**src/rtl/dispatch_unit.sv**
```systemverilog
// Dispatch stage: one-entry dispatch register between the IFQ and four issue queues, with ROB tag
// allocation and local J/JAL redirect. Define DISPATCH_BTFN_EN to also redirect backward BEQ/BNE.
module dispatch_unit #(
    parameter int ROB_DEPTH = 32,
    parameter int TAG_W     = 5,
    parameter int NUM_IQ    = 4
) (
    input  logic              clk,
    input  logic              rst,
    input  logic [31:0]       ifq_pc_out,
    input  logic [31:0]       ifq_inst,
    input  logic              ifq_empty,
    output logic              ifq_rd_en,
    output logic [31:0]       ifq_jump_branch_address,
    output logic              ifq_jump_branch_valid,
    input  logic              rob_full,
    output logic              rob_alloc,
    output logic [TAG_W-1:0]  disp_tag,
    output logic [31:0]       disp_inst,
    output logic [31:0]       disp_pc,
    output logic [NUM_IQ-1:0] iq_valid,
    input  logic [NUM_IQ-1:0] iq_ready,
    input  logic              flush,
    input  logic [TAG_W-1:0]  flush_tag
);

    generate
        if (NUM_IQ != 4) begin : g_bad_num_iq
            $error("dispatch_unit: NUM_IQ must be 4");
        end
        if ((2 ** TAG_W) < ROB_DEPTH) begin : g_bad_tag_w
            $error("dispatch_unit: TAG_W too narrow for ROB_DEPTH");
        end
    endgenerate

    typedef enum logic [2:0] {CL_INT, CL_LDST, CL_MULT, CL_DIV, CL_NOQ} cls_t;
    typedef enum logic {S_RUN, S_REDIRECT} state_t;

    state_t           state;
    cls_t             d_class;
    cls_t             new_class;
    logic             d_valid;
    logic [TAG_W-1:0] tail;
    logic [5:0]       opcode;
    logic [5:0]       funct;
    logic             redirect_now;
    logic [31:0]      redirect_target;
    logic [3:0]       j_region;
    logic [1:0]       iq_sel;
    logic             needs_rob;
    logic             fire;
    logic             load;

    assign opcode   = ifq_inst[31:26];
    assign funct    = ifq_inst[5:0];
    assign j_region = 4'((ifq_pc_out + 32'd4) >> 28);

    always_comb begin
        new_class = CL_INT;
        if (opcode == 6'h23 || opcode == 6'h2B)
            new_class = CL_LDST;
        else if (opcode == 6'h00 && (funct == 6'h18 || funct == 6'h19))
            new_class = CL_MULT;
        else if (opcode == 6'h00 && (funct == 6'h1A || funct == 6'h1B))
            new_class = CL_DIV;
        else if (opcode == 6'h02)
            new_class = CL_NOQ;
    end

`ifdef DISPATCH_BTFN_EN
    logic        is_jump;
    logic        is_bwd_br;
    logic [31:0] br_target;

    assign is_jump   = (opcode == 6'h02) || (opcode == 6'h03);
    assign is_bwd_br = ((opcode == 6'h04) || (opcode == 6'h05)) && ifq_inst[15];
    assign br_target = ifq_pc_out + 32'd4 + {{14{ifq_inst[15]}}, ifq_inst[15:0], 2'b00};

    always_comb begin
        redirect_now    = is_jump || is_bwd_br;
        redirect_target = is_jump ? {j_region, ifq_inst[25:0], 2'b00} : br_target;
    end
`else
    always_comb begin
        redirect_now    = (opcode == 6'h02) || (opcode == 6'h03);
        redirect_target = {j_region, ifq_inst[25:0], 2'b00};
    end
`endif

    // Only ROB-consuming classes are stalled by rob_full; a J always drains.
    assign iq_sel    = d_class[1:0];
    assign needs_rob = (d_class != CL_NOQ);
    assign fire      = d_valid && (!needs_rob || (iq_ready[iq_sel] && !rob_full));
    assign load      = !ifq_empty && (!d_valid || fire) && (state == S_RUN) && !flush;
    assign ifq_rd_en = load;
    assign rob_alloc = fire && needs_rob && !flush;
    assign disp_tag  = tail;

    always_comb begin
        iq_valid = '0;
        for (int unsigned i = 0; i < NUM_IQ; i++)
            iq_valid[i] = d_valid && needs_rob && !rob_full && (iq_sel == 2'(i));
    end

    always_ff @(posedge clk or negedge rst) begin
        if (!rst) begin
            state                   <= S_RUN;
            d_valid                 <= 1'b0;
            d_class                 <= CL_INT;
            tail                    <= '0;
            disp_inst               <= '0;
            disp_pc                 <= '0;
            ifq_jump_branch_valid   <= 1'b0;
            ifq_jump_branch_address <= '0;
        end else if (flush) begin
            state                 <= S_RUN;
            d_valid               <= 1'b0;
            tail                  <= flush_tag;
            ifq_jump_branch_valid <= 1'b0;
        end else begin
            if (rob_alloc)
                tail <= (tail == TAG_W'(ROB_DEPTH - 1)) ? '0 : tail + 1'b1;

            if (load) begin
                d_valid   <= 1'b1;
                d_class   <= new_class;
                disp_inst <= ifq_inst;
                disp_pc   <= ifq_pc_out;
            end else if (fire) begin
                d_valid <= 1'b0;
            end

            ifq_jump_branch_valid <= 1'b0;
            case (state)
                S_RUN: begin
                    if (load && redirect_now) begin
                        state                   <= S_REDIRECT;
                        ifq_jump_branch_valid   <= 1'b1;
                        ifq_jump_branch_address <= redirect_target;
                    end
                end
                default: state <= S_RUN;
            endcase
        end
    end

endmodule
```
**config.mk**
```make
export PLATFORM = ihp-sg13g2
export DESIGN_NAME = dispatch_unit
export DESIGN_NICKNAME = d
export VERILOG_FILES = /design/src/rtl/dispatch_unit.sv
export SDC_FILE = /design/constraint.sdc
export NUM_CORES = 1
export LEC_CHECK = 0
export BUFFER_PORTS_ARGS = -buffer_cell sg13g2_buf_2
export CORE_MARGIN = 25
export CORE_UTILIZATION = 50
export DETAILED_ROUTE_END_ITERATION = 16
export PLACE_DENSITY = 0.82
export SYNTH_ARGS = -nofsm -noshare
export SYNTH_HDL_FRONTEND = slang
export SYNTH_SLANG_ARGS = --single-unit
```
**constraint.sdc**
```tcl
create_clock -name clk -period 4.5 [get_ports clk]
set_input_delay 1.125 -clock clk [delete_from_list [all_inputs] [get_ports clk]]
set_output_delay 1.125 -clock clk [all_outputs]
set_load 0.01 [all_outputs]
```
==> results.md, run 1 <==
- Starting Density: 0.509
- Failing checks: fanout limit
- DP Wirelength: 15.0 mm
- Slack of the worst reg-to-reg path: 2.01 ns
- CP cell instances: buf_2 -> mux4_1 -> a221oi_1 -> or2_1 -> inv_8 -> buf_2
- Die ar.: 0.0311 mm2
- Wire per inst: 34.4 um
- Post-DRT Antenna Nets: 0
- R2r startpoint: d_class[1]
- Row Count: 33
- Top post-synthesis cells by area: dfrbpq_1, mux2_1, buf_16
- Worst-case clock skew: 0.00570 ns
- Routability cong.: 0.571
- Metal4 GRT Util: 0
- Sequential-to-total area share from yosys stat: 0.638
- Clock slew seen by the registers of the worst setup and hold paths: 0.04 ns
- 1st-iter DRT viols: 131
- Synth Cell Area: 0.00799 mm2
- Maximum vdd ir drop: 2780 uV
- Pre-CTS setup slack: 1.19 ns
- Register Area: 0.00509 mm2
- Slowest-stage cell, CP: a221oi_1
- Internal power: 0.00187 W
- Leak: 435 nW
- Post-Place Cell Area: 0.00948 mm2
- CP startpoint: iq_ready[1]
- GR Layer Usage Metal3: 0.115
- Gate power share: 0.137
- Antenna cell count: 0
- Setup TNS: 0 ns
- Io pins: 186
- Synth Register Bits: 104
- GRT overflow: 0
- Initial antenna violation count: 0
- Filler cells: 747
- Slowest Stage Delay on Critical Path: 0.29 ns
- Number of cells on the worst reg-to-reg path: 8
- Tot GR Track Use: 0.0767
- Hold Vio Cnt, Final: 0
- Largest net degree at the start of global routing: 17
- H-tree lvl count: 4
- Metal2 Use GR: 0.201
- Die Y: 176 um
- Unrepaired setup endpoints after global routing: no
- Post-CTS Hold Buffers: 0
- Worst-path fanout max: 7
- Setup-failing EPs final: 0
- Area Growth Syn to Fin: 24.2%
- Synth area leader: dfrbpq_1
- Core Region: 0.0157 mm2
- FF-to-FF End: disp_pc[13]
- CP Class: in -> out
- WP data required: 3.38 ns
- Share of the synthesized area in the top cell type: 0.638
- Total CTS buffers: 17
- Syn_area_per_cell: 27.1 um2
- Tmin final: 3.30 ns
- CTS resizes: 0
- Max-slew headroom: 0.820
- Die Width: 176 um
- Highest achievable clock rate: 0.303 GHz
- Clock power share: 0.216
- Worst slew pin tran: 0.451 ns
- Max-fanout violation count: 1
- Share of cells above drive strength 1: 0.387
- Worst Hold Slack: 0.304 ns
- Total Wirelength: 17.9 mm
- DR DRC count: 0
- Final instance area: 0.00991 mm2
- Clk sink count: 104
- CP arrival: 2.18 ns
- Outcome: complete, but fails checks
- # port buffers: 183
- Worst-case clock buffer depth: 2
- Slew Limit Fails: 0
- HP Class: reg -> reg
- Worst Setup EP: ifq_rd_en
- NumNets Final: 592
- Sequential share of power: 0.647
- Multi-input gate area: 0.00244 mm2
- Vias in the first global route: 3,421
- Critical Path End Type: primary output
- Yosys Warn Count: 1
- Cell Pwr Density: 230 mW/mm2
- Sw power: 0.000412 W
- Critical Path Source Type: input pin
- Sw Ratio: 0.181
- Number of max-cap violations: 0
- Vias: 3,035
- CTS root buf: buf_4
- Clock latency on the worst-skew pair: 0.33 ns
- Mapped Cells: 295
- Gr busiest metal: Metal2
- Top cell by count, worst path: buf_2
- First-pass GRT wire length: 26.1 mm
- Fin crit share: 0.734
- Via density: 5.84
- CTS tree: done
- Setup bufs post-CTS: 0
- N_taps: 0
- Distinct cells, synth: 26
- DRT Pass-1 Iters: 4
- Setup WS post-layout: 1.20 ns
## registers in the layout (all words and copies together) (netlist names)
register                 cells
disp_tag                     5
d_class                      3
disp_pc                     32
disp_inst                   32
d_valid                      1
ifq_jump_branch_address     30
ifq_jump_branch_valid        1
## how the worst min path moves through the flow
stage | cells after the start | to | start
floorplan | 2 | disp_inst[1] | disp_inst[1]
global placement | 2 | disp_inst[1] | disp_inst[1]
detailed placement | 2 | disp_inst[1] | disp_inst[1]
CTS | 2 | disp_inst[1] | disp_inst[1]
global route | 1 | ifq_jump_branch_address[23] | ifq_jump_branch_address[23]
finish | 2 | ifq_jump_branch_address[30] | ifq_jump_branch_address[30]
## power groups by stage
stage                     Combinational (W)  Clock, W  Sequential, W
after CTS                          0.000319  0.000503        0.00148
final                              0.000313  0.000493        0.00148
after detailed placement           0.000320         0        0.00149
after global placement             0.000311         0        0.00149
after global routing               0.000339  0.000533        0.00149
after floorplan                    0.000115         0        0.00151
## layout make-up
cell class                      instances  share of cell area
Tie cell                                2             0.00146
Inverter                                6             0.00458
Clock inverter                          8             0.00439
Sequential cell                       104               0.514
Timing Repair Buffer                  214               0.190
Clock buffer                           17              0.0395
Multi-Input combinational cell        169               0.246
## worst max-delay path: cells and delay by family
family / cells / cell delay, ns
AOI/OAI and AO/OA: 1 / 0.29
and+or+nand+nor: 1 / 0.28
muxes: 1 / 0.26
buffers and inverters: 3 / 0.23
## stage by stage
stage,instances,total power (W),utilization
6_report,520,0.00228,0.632
3_3_place_gp,495,0.00180,0.604
4_1_cts,520,0.00230,0.632
2_1_floorplan,296,0.00162,-
5_1_grt,520,0.00236,0.632
3_5_place_dp,495,0.00181,0.604
## cell usage after synthesis
cell,instances
dfrbpq_1,104
mux2_1,91
nand4_1,13
nor2_1,11
nand2_1,9
o21ai_1,7
xor2_1,7
buf_16,6
nor3_1,6
a21oi_1,5
inv_1,5
and2_1,4
buf_4,4
nand3_1,4
buf_1,3
nor4_1,3
buf_8,2
nand2b_1,2
xnor2_1,2
a21o_1,1
a221oi_1,1
inv_8,1
mux4_1,1
nor2b_1,1
or2_1,1
tielo,1
## kinds of logic after synthesis
family / after synthesis / synth area share
xor gates and xnor gates: 9 / 0.0164
buffers and inverters: 21 / 0.0557
AOI/OAI and AO/OA: 14 / 0.0170
other: 1 / 0.000909
muxes: 92 / 0.212
DFF: 104 / 0.638
and+or+nand+nor: 54 / 0.0604
## cell usage in the layout (no fill, tap or decap), drive strengths merged
cell type / Yosys / final
nand4: 13 / 13
mux4: 1 / 1
nor4: 3 / 3
nand3: 4 / 4
a21oi: 5 / 5
nor2b: 1 / 1
inv: 6 / 14
buf: 15 / 231
and2: 4 / 4
a21o: 1 / 1
a221oi: 1 / 1
dfrbpq: 104 / 104
xnor2: 2 / 2
xor2: 7 / 7
nand2: 9 / 9
tielo: 1 / 2
nand2b: 2 / 2
nor2: 11 / 11
o21ai: 7 / 7
mux2: 91 / 91
or2: 1 / 1
nor3: 6 / 6
## per-layer routing
metal | share of wire | routed length [um]
Metal2 | 0.57 | 10200
Metal4 | 0.010 | 181
Metal3 | 0.42 | 7470
Metal5 | 0 | 0
(Power assumes the default switching activity.)
==> run 2, diff against run 1 <==
- ABC_AREA: default -> 1
- CORE_UTILIZATION: 50 -> 46
- PLACE_DENSITY: 0.82 -> 0.78
- clock period: 4.5 -> 3 ns (I/O delays scaled with it)
==> run 2 against run 1 <==
The flow still finishes with violations (fanout limit). Via count increased by 35%. Sequential share of layout area fell by 4.4 points. Synthesized cell count up 82%. Register-to-register slack worse by 0.80 ns. Total power rose by 54%. Setup slack got worse by 0.37 ns. Flip-flop and latch count is the same. Sequential power up 52%. Clock-buffer cell count did not move. Non-clock buffer count increased by 15. Cell area increased by 9.4%. Clock power is 51% higher. Largest power group unchanged.
==> results.md, run 2 <==
- Starting Density: 0.468 (-0.0415)
- Die ar.: 0.0353 mm2 (+13%)
- Number of cells on the worst reg-to-reg path: 13 (+5)
- CP Class: in -> out
- Sw Ratio: 0.201 (+0.0202)
- Failing checks: fanout limit
- Synth Cell Area: 0.00873 mm2 (+9.4%)
- Slowest Stage Delay on Critical Path: 0.15 ns (-0.14 ns)
- CTS resizes: 0 (unchanged)
- Area Growth Syn to Fin: 24.2% (about the same)
- Final instance area: 0.0109 mm2 (+9.4%)
- Cell family with most CP delay: simple AND/OR/NAND/NOR gates
- Most frequent cell after synthesis: nand2_1
- Hold worst-path end: ifq_jump_branch_address[14]
- Slack of the worst reg-to-reg path: 1.21 ns (-0.80 ns)
- Synth area leader: dfrbpq_1
- Tot GR Track Use: 0.0776 (+0.000928)
- Worst path bufs/invs: 2 (-1)
- Slowest-stage cell, CP: nor2_2
- Critical Path Source Type: input pin
- Critical Path End Type: primary output
- Setup TNS: 0 ns (unchanged)
- Total Wirelength: 20.7 mm (+16%)
- Die Width: 188 um (+6.5%)
- Antenna cell count: 0 (unchanged)
- Largest net degree at the start of global routing: 17 (unchanged)
- NumNets Final: 839 (+42%)
- Routability cong.: 0.580 (+1.6%)
- Xor/xnor cell area share of the yosys netlist: 0.00831 (-0.00805)
- Clock power share: 0.211 (-0.005)
- HP Class: reg -> reg
- Row Count: 36 (+9.1%)
- Register Area: 0.00509 mm2 (unchanged)
- Outcome: complete, but fails checks
- Initial antenna violation count: 0 (unchanged)
- CP arrival: 1.42 ns (-0.76 ns)
- Post-Place Cell Area: 0.0104 mm2 (+9.9%)
- Max-slew headroom: 0.878 (+0.0580)
- Share of cells above drive strength 1: 0.355 (-0.0319)
- Worst-case clock buffer depth: 2 (unchanged)
- GRT overflow: 0 (unchanged)
- Wire per inst: 27.0 um (-22%)
- Leading register cell type out of synthesis: dfrbpq_1
- Unrepaired setup endpoints after global routing: no
- Worst hold start: ifq_jump_branch_address[14]
- 1st-iter DRT viols: 229 (+75%)
- Worst-case clock skew: 0.00257 ns (-0.00313 ns)
- Sw power: 0.000706 W (+71%)
- DRT Pass-1 Iters: 4 (unchanged)
- First-pass GRT wire length: 31.0 mm (+19%)
- CP cell instances: buf_2 -> nand3_1 -> nand2_1 -> nor2_1 -> nor2_2 -> nor2b_2 -> nor2_2 -> buf_2
- Sequential-to-total area share from yosys stat: 0.583 (-0.0547)
- Most frequent cells in the layout: buf_2, nand2_1, dfrbpq_1
- Setup-failing EPs final: 0 (unchanged)
- Core Region: 0.0187 mm2 (+19%)
- Sequential share of power: 0.640 (-0.007)
- WP data required: 2.25 ns (-1.13 ns)
- Vias: 4,109 (+35%)
- Simple-Gate Fraction of Synth Area: 0.237 (+0.177)
- Post-CTS Hold Buffers: 0 (unchanged)
- Top cells by count, synth: nand2_1, dfrbpq_1, inv_1
- Post-DRT Antenna Nets: 0 (unchanged)
- Largest regs: disp_inst (32), disp_pc (32), ifq_jump_branch_address (30)
- Io pins: 186 (unchanged)
- R2r startpoint: d_class[1]
- Total CTS buffers: 17 (unchanged)
- Clk sink count: 104 (unchanged)
- Worst-path fanout max: 8 (+1)
- Syn_area_per_cell: 16.3 um2 (-40%)
- Fin crit share: 0.724
- Number of max-cap violations: 0 (unchanged)
- Share of the synthesized area in the top cell type: 0.583 (-0.0547)
- H-tree lvl count: 4 (unchanged)
- # port buffers: 183 (unchanged)
- Hold Vio Cnt, Final: 0 (unchanged)
- DP Wirelength: 17.5 mm (+17%)
- Gate power share: 0.149 (+0.012)
- Compound-Gate Fraction of Synth Area: 0.0816 (+0.0646)
- Filler cells: 1,027 (+37%)
- Clock latency on the worst-skew pair: 0.34 ns (about the same)
- Highest achievable clock rate: 0.460 GHz
- Leak: 554 nW (+27%)
- Distinct cells, synth: 27 (+3.8%)
- Internal power: 0.00281 W (+50%)
- Worst slew pin tran: 0.305 ns (-0.145 ns)
- Largest family of logic cells by synthesized area: simple AND/OR/NAND/NOR gates
- Die Y: 188 um (+6.5%)
- Setup bufs post-CTS: 0 (unchanged)
- Top post-synthesis cells by area: dfrbpq_1, nand2_1, nand2_2
- Via density: 5.36 (-8.2%)
- CTS tree: done
- Post-synthesis mux area share: 0 (-0.212)
- DR DRC count: 0 (unchanged)
- Cell Pwr Density: 324 mW/mm2 (+41%)
- Mapped Cells: 536 (+82%)
- CTS root buf: buf_4
- FF-to-FF End: disp_pc[11]
- Most common cell after layout, fill and taps aside: buf_2
- Tmin final: 2.17 ns
- Synth Register Bits: 104 (unchanged)
- Slew Limit Fails: 0 (unchanged)
- Multi-input gate area: 0.00286 mm2 (+17%)
- Max-fanout violation count: 1 (unchanged)
- Hold path depth: 2 (unchanged)
- N_taps: 0 (unchanged)
- Vias in the first global route: 4,344 (+27%)
- Maximum vdd ir drop: 5030 uV (+81%)
- Clock slew seen by the registers of the worst setup and hold paths: 0.04 ns (about the same)
- Yosys Warn Count: 1 (unchanged)
==> run 2: cell types whose count changed in the layout (fill, tap and decap cells not counted), sizes merged, moves of 11 or more <==
| cell | before | now |
|---|---|---|
| a21oi | 5 | 17 |
| buf | 231 | 246 |
| inv | 14 | 87 |
| mux2 | 91 | 0 |
| nand2 | 9 | 183 |
| nand4 | 13 | 2 |
| nor2 | 11 | 36 |
| o21ai | 7 | 59 |
==> run 2: layer usage <==
metal   vias to the layer above  global-route usage  routed length [um]
Metal3                       69               0.131                9650
Metal1                     2185                   -                   -
Metal5                        -                   0                  12
Metal4                        4             0.00173                 336
Metal2                     1851               0.184               10700
==> run 2: worst max path at each step <==
| stage | from | end | depth (start not counted) |
|---|---|---|---|
| global route | iq_ready[2] | ifq_rd_en | 8 |
| detailed placement | iq_ready[3] | disp_pc[11] | 13 |
| finish | iq_ready[3] | ifq_rd_en | 8 |
| CTS | iq_ready[3] | ifq_rd_en | 8 |
| global placement | iq_ready[3] | disp_pc[26] | 13 |
| floorplan | flush | ifq_rd_en | 7 |
==> run 2: final cells by class <==
type	count	area share
clock buffer	17	0.0361
clock inverter	8	0.00401
inverter	79	0.0413
multi-input combinational	328	0.264
sequential	104	0.470
tie	2	0.00134
timing repair buffer	229	0.184
==> run 2: power groups by stage <==
stage | sequential, W | combinational (W) | clock, W
global placement | 0.00226 | 0.000519 | 0
floorplan | 0.00230 | 0.000182 | 0
finish | 0.00225 | 0.000523 | 0.000743
detailed placement | 0.00227 | 0.000536 | 0
CTS | 0.00225 | 0.000536 | 0.000758
global route | 0.00227 | 0.000583 | 0.000809
==> run 2: worst min-delay path, cell delays in order, from the launching register on <==
cell	delay [ns]
dfrbpq_1	0.18
nand2_1	0.05
nand2_2	0.04
==> run 2: logic make-up after synthesis <==
group,after synthesis
compound gates,78
xor+xnor,5
buf+inv,103
flops,104
other cells,1
simple gates,245
==> run 2: stage by stage <==
stage	util	setup slack [ns]	hold slack, ns	std cells	power (W)
3_3_place_gp	0.557	0.807	0.280	742	0.00278
4_1_cts	0.581	0.821	0.294	767	0.00355
2_1_floorplan	-	0.883	0.291	537	0.00248
5_1_grt	0.581	0.731	0.311	767	0.00366
3_5_place_dp	0.557	0.709	0.283	742	0.00280
6_report	0.581	0.828	0.294	767	0.00352
==> run 3, diff against run 2 <==
- ABC_AREA: 1 -> 0
- CORE_UTILIZATION: 46 -> 50
- PLACE_DENSITY: 0.78 -> 0.82
- clock period: 3 -> 2.1 ns (I/O delays scaled with it)
==> run 3 against run 2 <==
The run still ends with fanout limit unresolved. Clock power is 41% higher. Largest cell class unchanged. Sequential share of layout area is 3.9 points higher. Critical path type is now reg -> out. Critical endpoint unchanged. Core utilization is 5.7 points higher. First-iteration DRC count is 43% lower. Setup slack worse by 0.68 ns.
==> results.md, run 3 (synthesis results as in run 1) <==
- Outcome: complete, but fails checks
- Failing checks: fanout limit
- Worst-case clock buffer depth: 2 (unchanged)
- Post-layout util: 0.638 (+0.0573)
- DR DRC count: 0 (unchanged)
- Leak: 429 nW (-23%)
- CP cell instances: mux4_1 -> a221oi_1 -> or2_1 -> inv_8 -> buf_2
- Most common cell after layout, fill and taps aside: buf_2
- Area Growth Syn to Fin: 25.4%
- CP Class: reg -> out
- Number of cells on the worst reg-to-reg path: 6 (-7)
- Initial antenna violation count: 0 (unchanged)
- Hold Vio Cnt, Final: 0 (unchanged)
- Largest regs: disp_inst (32), disp_pc (32), ifq_jump_branch_address (30)
- CTS tree: done
- Worst-case clock skew: 0.00357 ns (+0.000997 ns)
- Critical Path Source Type: flop
- GRT overflow: 0 (unchanged)
- 1st-iter DRT viols: 130 (-43%)
- First-pass GRT wire length: 26.3 mm (-15%)
- CP arrival: 1.43 ns (about the same)
- R2r startpoint: d_class[1]
- Starting Density: 0.509 (+0.0415)
- Clk sink count: 104 (unchanged)
- Share of cells above drive strength 1: 0.398 (+0.0435)
- Post-CTS Hold Buffers: 0 (unchanged)
- Setup bufs post-CTS: 0 (unchanged)
- Core Region: 0.0157 mm2 (-16%)
- Largest net degree at the start of global routing: 17 (unchanged)
- Worst Hold Slack: 0.295 ns (+0.00113 ns)
- Die Width: 176 um (-6.1%)
- Post-DRT Antenna Nets: 0 (unchanged)
- Cell Pwr Density: 489 mW/mm2 (+51%)
- Setup-failing EPs final: 0 (unchanged)
- Die ar.: 0.0311 mm2 (-12%)
- Tmin final: 1.95 ns
- Hold path depth: 2 (unchanged)
- NumNets Final: 602 (-28%)
- Antenna cell count: 0 (unchanged)
- Die Y: 176 um (-6.1%)
- Slowest Stage Delay on Critical Path: 0.28 ns (+0.13 ns)
- Worst slew pin tran: 0.464 ns (+0.159 ns)
- Vias in the first global route: 3,382 (-22%)
- HP Class: reg -> reg
- Vias: 3,056 (-26%)
- Row Count: 33 (-8.3%)
- Routability cong.: 0.567 (-2.3%)
- Maximum vdd ir drop: 5970 uV (+19%)
- Final instance area: 0.0100 mm2 (-7.7%)
- Unrepaired setup endpoints after global routing: no
- # port buffers: 183 (unchanged)
- Total Wirelength: 17.9 mm (-13%)
- Worst-path fanout max: 7 (-1)
- Inst Count DP: 505 (-32%)
- CTS resizes: 0 (unchanged)
- WP data required: 1.57 ns (-0.68 ns)
- Tot GR Track Use: 0.0767 (-0.000960)
- Io pins: 186 (unchanged)
- CTS root buf: buf_4
- Critical Path End Type: primary output
- Total CTS buffers: 17 (unchanged)
- Slowest-stage cell, CP: mux4_1
- Highest achievable clock rate: 0.512 GHz
- Fin cells: 530 (-31%)
- Clock latency on the worst-skew pair: 0.33 ns (about the same)
- Slew Limit Fails: 0 (unchanged)
- DP Wirelength: 15.2 mm (-13%)
- H-tree lvl count: 4 (unchanged)
- Setup TNS: 0 ns (unchanged)
- Most frequent cells in the layout: buf_2, dfrbpq_1, mux2_1
- Max-slew headroom: 0.815 (-0.0634)
- CP startpoint: d_class[1]
- Clock slew seen by the registers of the worst setup and hold paths: 0.04 ns (about the same)
- Number of max-cap violations: 0 (unchanged)
- Fin crit share: 0.930
- Wire per inst: 33.9 um (+26%)
- Filler cells: 747 (-27%)
- Worst hold start: disp_inst[1]
- Via density: 5.77 (+7.6%)
- N_taps: 0 (unchanged)
- Post-Place Cell Area: 0.00957 mm2 (-8.1%)
- DRT Pass-1 Iters: 4 (unchanged)
- Max-fanout violation count: 1 (unchanged)
run 3: cell types whose count changed in the layout (fill, tap and decap cells not counted), moves of 12 or more:
cell,before,now
a21oi_1,17,5
nor2_1,32,11
o21ai_1,59,7
nand2_1,123,9
buf_1,44,31
mux2_1,0,91
nand2_2,60,0
inv_1,83,13
run 3: worst max-delay path, delay by kind of cell, from the launching register on:
family | cells | cell delay (ns)
mux | 1 | 0.28
flops | 1 | 0.26
simple gates | 1 | 0.21
compound gates | 1 | 0.19
buf+inv | 2 | 0.15
run 3: layout make-up:
type,count,area (um2),area share
inverter,6,45.4,0.00453
clock inverter,8,43.5,0.00435
timing repair buffer,224,1980,0.198
tie,2,14.5,0.00145
clock buffer,17,392,0.0392
sequential,104,5090,0.509
multi-input combinational,169,2440,0.244
run 3: metal layers:
layer | vias to the layer above | global-route usage | routed length [um]
Metal2 | 1439 | 0.199 | 10200
Metal3 | 21 | 0.117 | 7680
Metal5 | - | 0 | 0
Metal4 | 0 | 0 | 65
Metal1 | 1596 | - | -
run 3: per-stage QoR:
stage,setup slack [ns],total power [W]
floorplan,0.239,0.00348
global placement,0.196,0.00386
detailed placement,0.166,0.00388
CTS,0.119,0.00493
global route,0.0445,0.00507
finish,0.147,0.00489
run 3: worst paths after layout:
check,to,slack (ns)
worst max register to register,disp_pc[10],0.41
min in group asynchronous,ifq_jump_branch_address[19],0.40
worst min register to register,disp_inst[1],0.30
worst min-delay path,disp_inst[1],0.30
max in group asynchronous,disp_pc[25],1.13
worst max-delay path,ifq_rd_en,0.15
run 3: power breakdown:
part / internal [W] / switching (W) / total (W)
logic: 0.000370 / 0.000306 / 0.000676
registers: 0.00306 / 0.000109 / 0.00316
clock network: 0.000586 / 0.000464 / 0.00105
